[src/rtl/mem_access_ctrl.sv]
// Load/store unit front end: turns one pipeline memory operation into a single
// aligned 64-bit memory request. It also extracts and extends load results.
module mem_access_ctrl #(
  parameter int TIMEOUT_CYCLES = 255
) (
  input  logic        clk,
  input  logic        rst,
  input  logic        req_valid,
  input  logic        we_mem,
  input  logic        re_mem,
  input  logic [2:0]  memop,
  input  logic [63:0] addr,
  input  logic [63:0] mem_wdata,
  output logic        req_ready,
  output logic        mem_req_valid,
  output logic        mem_req_wen,
  output logic [63:0] mem_req_addr,
  output logic [7:0]  mem_req_wmask,
  output logic [63:0] mem_req_wdata,
  input  logic        mem_req_ready,
  input  logic        mem_resp_valid,
  input  logic [63:0] mem_rdata,
  output logic        done_valid,
  output logic [63:0] load_data,
  output logic        err_misalign,
  output logic        err_timeout
);

  localparam logic [2:0] MEM_B  = 3'd0;
  localparam logic [2:0] MEM_H  = 3'd1;
  localparam logic [2:0] MEM_W  = 3'd2;
  localparam logic [2:0] MEM_D  = 3'd3;
  localparam logic [2:0] MEM_UB = 3'd4;
  localparam logic [2:0] MEM_UH = 3'd5;
  localparam logic [2:0] MEM_UW = 3'd6;

  localparam int CNT_W = (TIMEOUT_CYCLES > 1) ? $clog2(TIMEOUT_CYCLES) : 1;
  localparam logic [CNT_W-1:0] CNT_LAST = CNT_W'(TIMEOUT_CYCLES - 1);

  typedef enum logic [1:0] {IDLE, REQ, RESP, DONE} state_t;

  state_t state, next_state;

  logic             accept;
  logic             in_misalign;
  logic [7:0]       in_wmask;
  logic             resp_timeout;
  logic [CNT_W-1:0] resp_cnt;

  logic [63:0] addr_q;
  logic [2:0]  off_q;
  logic [2:0]  memop_q;
  logic        we_q;
  logic [63:0] wdata_q;
  logic [7:0]  wmask_q;
  logic        misalign_q;
  logic        timeout_q;
  logic [63:0] load_q;

  function automatic logic [63:0] extract_load(input logic [2:0]  op,
                                               input logic [2:0]  off,
                                               input logic [63:0] word);
    logic [63:0] sh;
    sh = word >> {off, 3'b000};
    case (op)
      MEM_B:   extract_load = {{56{sh[7]}}, sh[7:0]};
      MEM_H:   extract_load = {{48{sh[15]}}, sh[15:0]};
      MEM_W:   extract_load = {{32{sh[31]}}, sh[31:0]};
      MEM_UB:  extract_load = {56'd0, sh[7:0]};
      MEM_UH:  extract_load = {48'd0, sh[15:0]};
      MEM_UW:  extract_load = {32'd0, sh[31:0]};
      MEM_D:   extract_load = sh;
      default: extract_load = '0;
    endcase
  endfunction

  assign accept       = (state == IDLE) && req_valid && (we_mem || re_mem);
  assign resp_timeout = (resp_cnt == CNT_LAST);

  // Unknown codes and unsigned store widths have no byte mask, so they are
  // rejected the same way as a misaligned address.
  always_comb begin
    in_misalign = 1'b0;
    in_wmask    = '0;
    case (memop)
      MEM_B, MEM_UB: begin
        in_misalign = 1'b0;
        in_wmask    = 8'h01 << addr[2:0];
      end
      MEM_H, MEM_UH: begin
        in_misalign = addr[0];
        in_wmask    = 8'h03 << addr[2:0];
      end
      MEM_W, MEM_UW: begin
        in_misalign = |addr[1:0];
        in_wmask    = 8'h0F << addr[2:0];
      end
      MEM_D: begin
        in_misalign = |addr[2:0];
        in_wmask    = 8'hFF;
      end
      default: in_misalign = 1'b1;
    endcase
    if (we_mem && (memop == MEM_UB || memop == MEM_UH || memop == MEM_UW))
      in_misalign = 1'b1;
    if (!we_mem || in_misalign)
      in_wmask = '0;
  end

  always_ff @(posedge clk) begin
    if (rst) state <= IDLE;
    else     state <= next_state;
  end

  always_comb begin
    next_state = state;
    case (state)
      IDLE: if (accept) next_state = in_misalign ? DONE : REQ;
      REQ:  if (mem_req_ready) next_state = RESP;
      RESP: if (mem_resp_valid || resp_timeout) next_state = DONE;
      DONE: next_state = IDLE;
      default: next_state = IDLE;
    endcase
  end

  // load_q only changes on entry to DONE, so the last result stays visible
  // until the next operation completes.
  always_ff @(posedge clk) begin
    if (rst) begin
      addr_q     <= '0;
      off_q      <= '0;
      memop_q    <= '0;
      we_q       <= 1'b0;
      wdata_q    <= '0;
      wmask_q    <= '0;
      misalign_q <= 1'b0;
      timeout_q  <= 1'b0;
      load_q     <= '0;
      resp_cnt   <= '0;
    end else begin
      if (accept) begin
        addr_q     <= {addr[63:3], 3'b000};
        off_q      <= addr[2:0];
        memop_q    <= memop;
        we_q       <= we_mem;
        wdata_q    <= mem_wdata;
        wmask_q    <= in_wmask;
        misalign_q <= in_misalign;
        timeout_q  <= 1'b0;
      end
      if (state == RESP) resp_cnt <= resp_cnt + 1'b1;
      else               resp_cnt <= '0;
      if (state == RESP && !mem_resp_valid && resp_timeout)
        timeout_q <= 1'b1;
      if (next_state == DONE && state != DONE)
        load_q <= (state == RESP && mem_resp_valid && !we_q) ?
                  extract_load(memop_q, off_q, mem_rdata) : '0;
    end
  end

  always_comb begin
    req_ready     = (state == IDLE);
    mem_req_valid = (state == REQ);
    done_valid    = (state == DONE);
    err_misalign  = (state == DONE) && misalign_q;
    err_timeout   = (state == DONE) && timeout_q;
  end

  assign mem_req_wen   = we_q;
  assign mem_req_addr  = addr_q;
  assign mem_req_wmask = wmask_q;
  assign mem_req_wdata = wdata_q;
  assign load_data     = load_q;

endmodule

[config.mk]
export PLATFORM = ihp-sg13g2
export DESIGN_NAME = mem_access_ctrl
export DESIGN_NICKNAME = d
export VERILOG_FILES = /design/src/rtl/mem_access_ctrl.sv
export SDC_FILE = /design/constraint.sdc
export NUM_CORES = 1
export LEC_CHECK = 0
export BUFFER_PORTS_ARGS = -buffer_cell sg13g2_buf_2
export CAP_MARGIN = 20
export CORE_MARGIN = 22
export CORE_UTILIZATION = 45
export DETAILED_ROUTE_END_ITERATION = 10
export PLACE_DENSITY = 0.81
export SYNTH_ARGS = -nofsm -noshare
export SYNTH_HDL_FRONTEND = slang
export SYNTH_SLANG_ARGS = --single-unit
[constraint.sdc]
create_clock -name clk -period 1.9 [get_ports clk]
set_input_delay 0.38 -clock clk [delete_from_list [all_inputs] [get_ports clk]]
set_output_delay 0.38 -clock clk [all_outputs]
set_load 0.03 [all_outputs]
==> summary.txt <==
Detailed routing
  • DR iter-0 viols: 562
  • DRT Metal2 WL: 28670 um
  • DRC violation count after routing: 0
  • Vias after detailed routing: 10810
  • DRT Pass-1 Iters: 4
  • Wire per inst: 30.11 um
  • Metal3 routed WL: 27260 um
  • Metal4 wire length: 2009 um
  • Vias per Instance: 5.619
  • Final wirelength: 57940 um
  • Post-DRT Antenna Nets: 0

Finish
  • ANT cells: 0
  • Area grow syn2layout: 32.43%
  • Final std cells w/o fill: 1924
  • Share of the core filled with cells: 60.27%
  • Share of post-route cells with drive strength above 1: 25.57%
  • NumNets Final: 2127

Pwr
  • Leak: 1281 nW
  • Sequential share of power: 54.5%
  • Peak supply drop: 5.541 mV
  • NetSw: 2.625 mW
  • Logic pwr share: 15.6%
  • Clock share of power: 29.8%
  • Pwr dens: 449.0 mW/mm2
  • Cell Int Power: 9.581 mW
  • Switching part of the total: 21.51%

Worst setup path
  • Crit path from: off_q[1]
  • Critical path peak fanout: 8
  • Slowest CP cell: dfrbpq_1
  • CP cell instances: buf_1 > buf_4 > buf_1 > buf_1 > mux2_1 > a22oi_1 > nor2_1 > o21ai_1 > and2_1 > o21ai_1
  • Worst Path Class, Setup: flop to flop
  • Most frequent CP cell: buf_1
  • Critical path startpoint category: flop
  • FF-to-FF End: load_data[9]
  • CP required: 2.07 ns
  • Crit-path max cell delay: 0.27 ns
  • Worst Setup EP: load_data[9]
  • FF-to-FF setup slack: 0.14 ns
  • Critical Path End Type: flop
  • Worst flop-to-flop path startpoint: off_q[1]
  • Reg2reg path depth: 10
  • Arrival time at the worst endpoint: 1.93 ns

Clock tree
  • Postcts setup bufs: 0
  • Max clock buf depth: 3
  • Clock slew at reported path FFs: 0.03 ns
  • H-tree depth: 2
  • CTS Hold Bufs: 0
  • CTS root buffer: buf_8
  • CTS tree: done
  • Clock Sinks: 216
  • Skew-Pair Late Insertion Delay: 0.31 ns
  • CTS resizes: 0
  • TritonCTS Buffers: 32

Die
  • Die X: 257.6 um
  • Core Area: 0.04511 mm2
  • Die Height: 257.6 um
  • Die area: 0.06636 mm2
  • Initial Util: 45.51%
  • I/O pin count: 408
  • Row count: 56
  • Tap Count: 0

Global route
  • Overflow after GRT: 0
  • Global-route wire length before repair: 83820 um
  • Initial antenna violation count: 0
  • Global Route Usage Sum: 11.18%
  • Vias in the first global route: 10880
  • Largest net degree at the start of global routing: 9

Logic synthesis
  • Most numerous cell in the Yosys netlist: nand2_1
  • Seq cells post-synth: 216
  • Top-area cell type share of the netlist area: 51.54%
  • Top_reg_cell synth: dfrbpq_1
  • Area leader, netlist: dfrbpq_1
  • Commonest cells post-synth: nand2_1 (351), dfrbpq_1 (216), a21oi_1 (166)
  • Mean Syn Cell Area: 16.66 um2
  • Synthesized cell area: 0.02053 mm2
  • Register area share after synthesis: 51.54%
  • Gate Count Post-Synth: 1232
  • Largest cells by area after synthesis: dfrbpq_1 (52%), nand2_1 (12%), a21oi_1 (7.3%)
  • Unique masters post-synth: 38
  • Ys Warns: 1

Place
  • RePlAce Congestion: 0.6425
  • I/O Buffers: 404
  • Placed Cells incl. Taps: 1891
  • HPWL Detailed: 49120 um

STA
  • RSZ-0062 raised after global routing: false
  • Minimum clock period: 1.763 ns
  • Setup violators final: 0
  • Final count of hold timing violations: 0
  • Period utilization: 92.77%
  • Max-fanout violation count: 0
  • Final Max Tran Viols: 0
  • Setup TNS: 0 ns
  • Slew HR: 82.50%
  • Setup Skew: 0.01118 ns
  • F_max: 567.3 MHz
  • Worst slew pin tran: 0.4389 ns

Min path
  • Hold Startpoint: mem_wdata[18]
  • Hold crit path type: input port to flop

Status
  • Status: finished, final reports clean

Job
  • Max-cap violations: 0
cell families (layout without fill, tap and decap cells):
logic type	Yosys count	count (layout)	synth area share, %
buffers and inverters	128	603	5.948
flip-flops	216	216	51.54
AND/OR/NAND/NOR	504	504	18.99
XOR/XNOR	7	7	0.4949
multiplexers	56	56	7.875
AO/OA/AOI/OAI	319	319	15.07
other	2	219	0.07071
layer usage:
metal	vias to the layer above	part of all wire [%]	track usage (%)
Metal5	-	0	0
Metal3	323	47	18.49
Metal2	4971	49	27.08
Metal4	0	3.5	0.05965
Metal1	5517	-	-
power by group through the flow:
stage / logic (mW) / registers (mW) / clock network, mW
floorplan: 1.01 / 6.92 / 0
global placement: 1.85 / 6.70 / 0
detailed placement: 1.88 / 6.71 / 0
CTS: 1.89 / 6.66 / 3.66
global route: 2.06 / 6.68 / 3.82
finish: 1.91 / 6.66 / 3.64
registers in the layout, indices dropped and copies added (netlist names), 2 cells and up:
name,count
load_data,64
off_q,3
memop_q,3
resp_cnt,8
state,2
mem_req_wdata,64
mem_req_wmask,8
mem_req_addr,61
worst max-delay path, delay by kind of cell, from the launching register on:
kind                   cells  cell delay [ns]
buffers and inverters      4             0.66
and+or+nand+nor            2             0.18
muxes                      1             0.17
DFF                        1             0.27
AOI/OAI and AO/OA          3             0.34
worst min path at each step:
| stage | endpoint | depth (start not counted) |
|---|---|---|
| 3_3_place_gp | load_data[46] | 2 |
| 2_1_floorplan | misalign_q | 2 |
| 5_1_grt | mem_req_addr[41] | 3 |
| 3_5_place_dp | load_data[34] | 2 |
| 4_1_cts | mem_req_addr[48] | 3 |
| 6_report | mem_req_wdata[18] | 3 |
final cells by class:
| class | count | area (um2) |
|---|---|---|
| multi-input cells | 886 | 8713 |
| flip-flops and latches | 216 | 10580 |
| tie cells | 219 | 1589 |
| inverters | 18 | 99.79 |
| fillers | 2394 | 17920 |
| repair buffers | 552 | 4817 |
| clock buffers | 33 | 1388 |
cell usage in the layout (no fill, tap or decap), drive strengths merged, types with 3 or more instances in the layout:
cell    count
and2       36
nor2       67
mux2       26
tiehi     216
nand3      16
inv        18
a21o        5
nand2b      6
mux4       30
a21oi     188
dfrbpq    216
xor2        5
nor3        4
nand4       3
nor2b      10
nand2     353
o21ai      95
buf       585
tielo       3
or2         3
a22oi      29
metrics by stage:
step           total power, mW  hold slack (ns)  instance area, um2  worst slack [ns]
6_report                 12.21           0.2432               27190            0.1373
5_1_grt                  12.56           0.2175               27190           0.03803
4_1_cts                  12.21           0.2241               27190            0.1605
3_5_place_dp             8.588           0.2762               25800            0.1596
3_3_place_gp             8.544           0.2722               25800            0.2249
2_1_floorplan            7.928           0.2768               22100            0.5109
No activity file was read; power rests on OpenSTA's default activity.
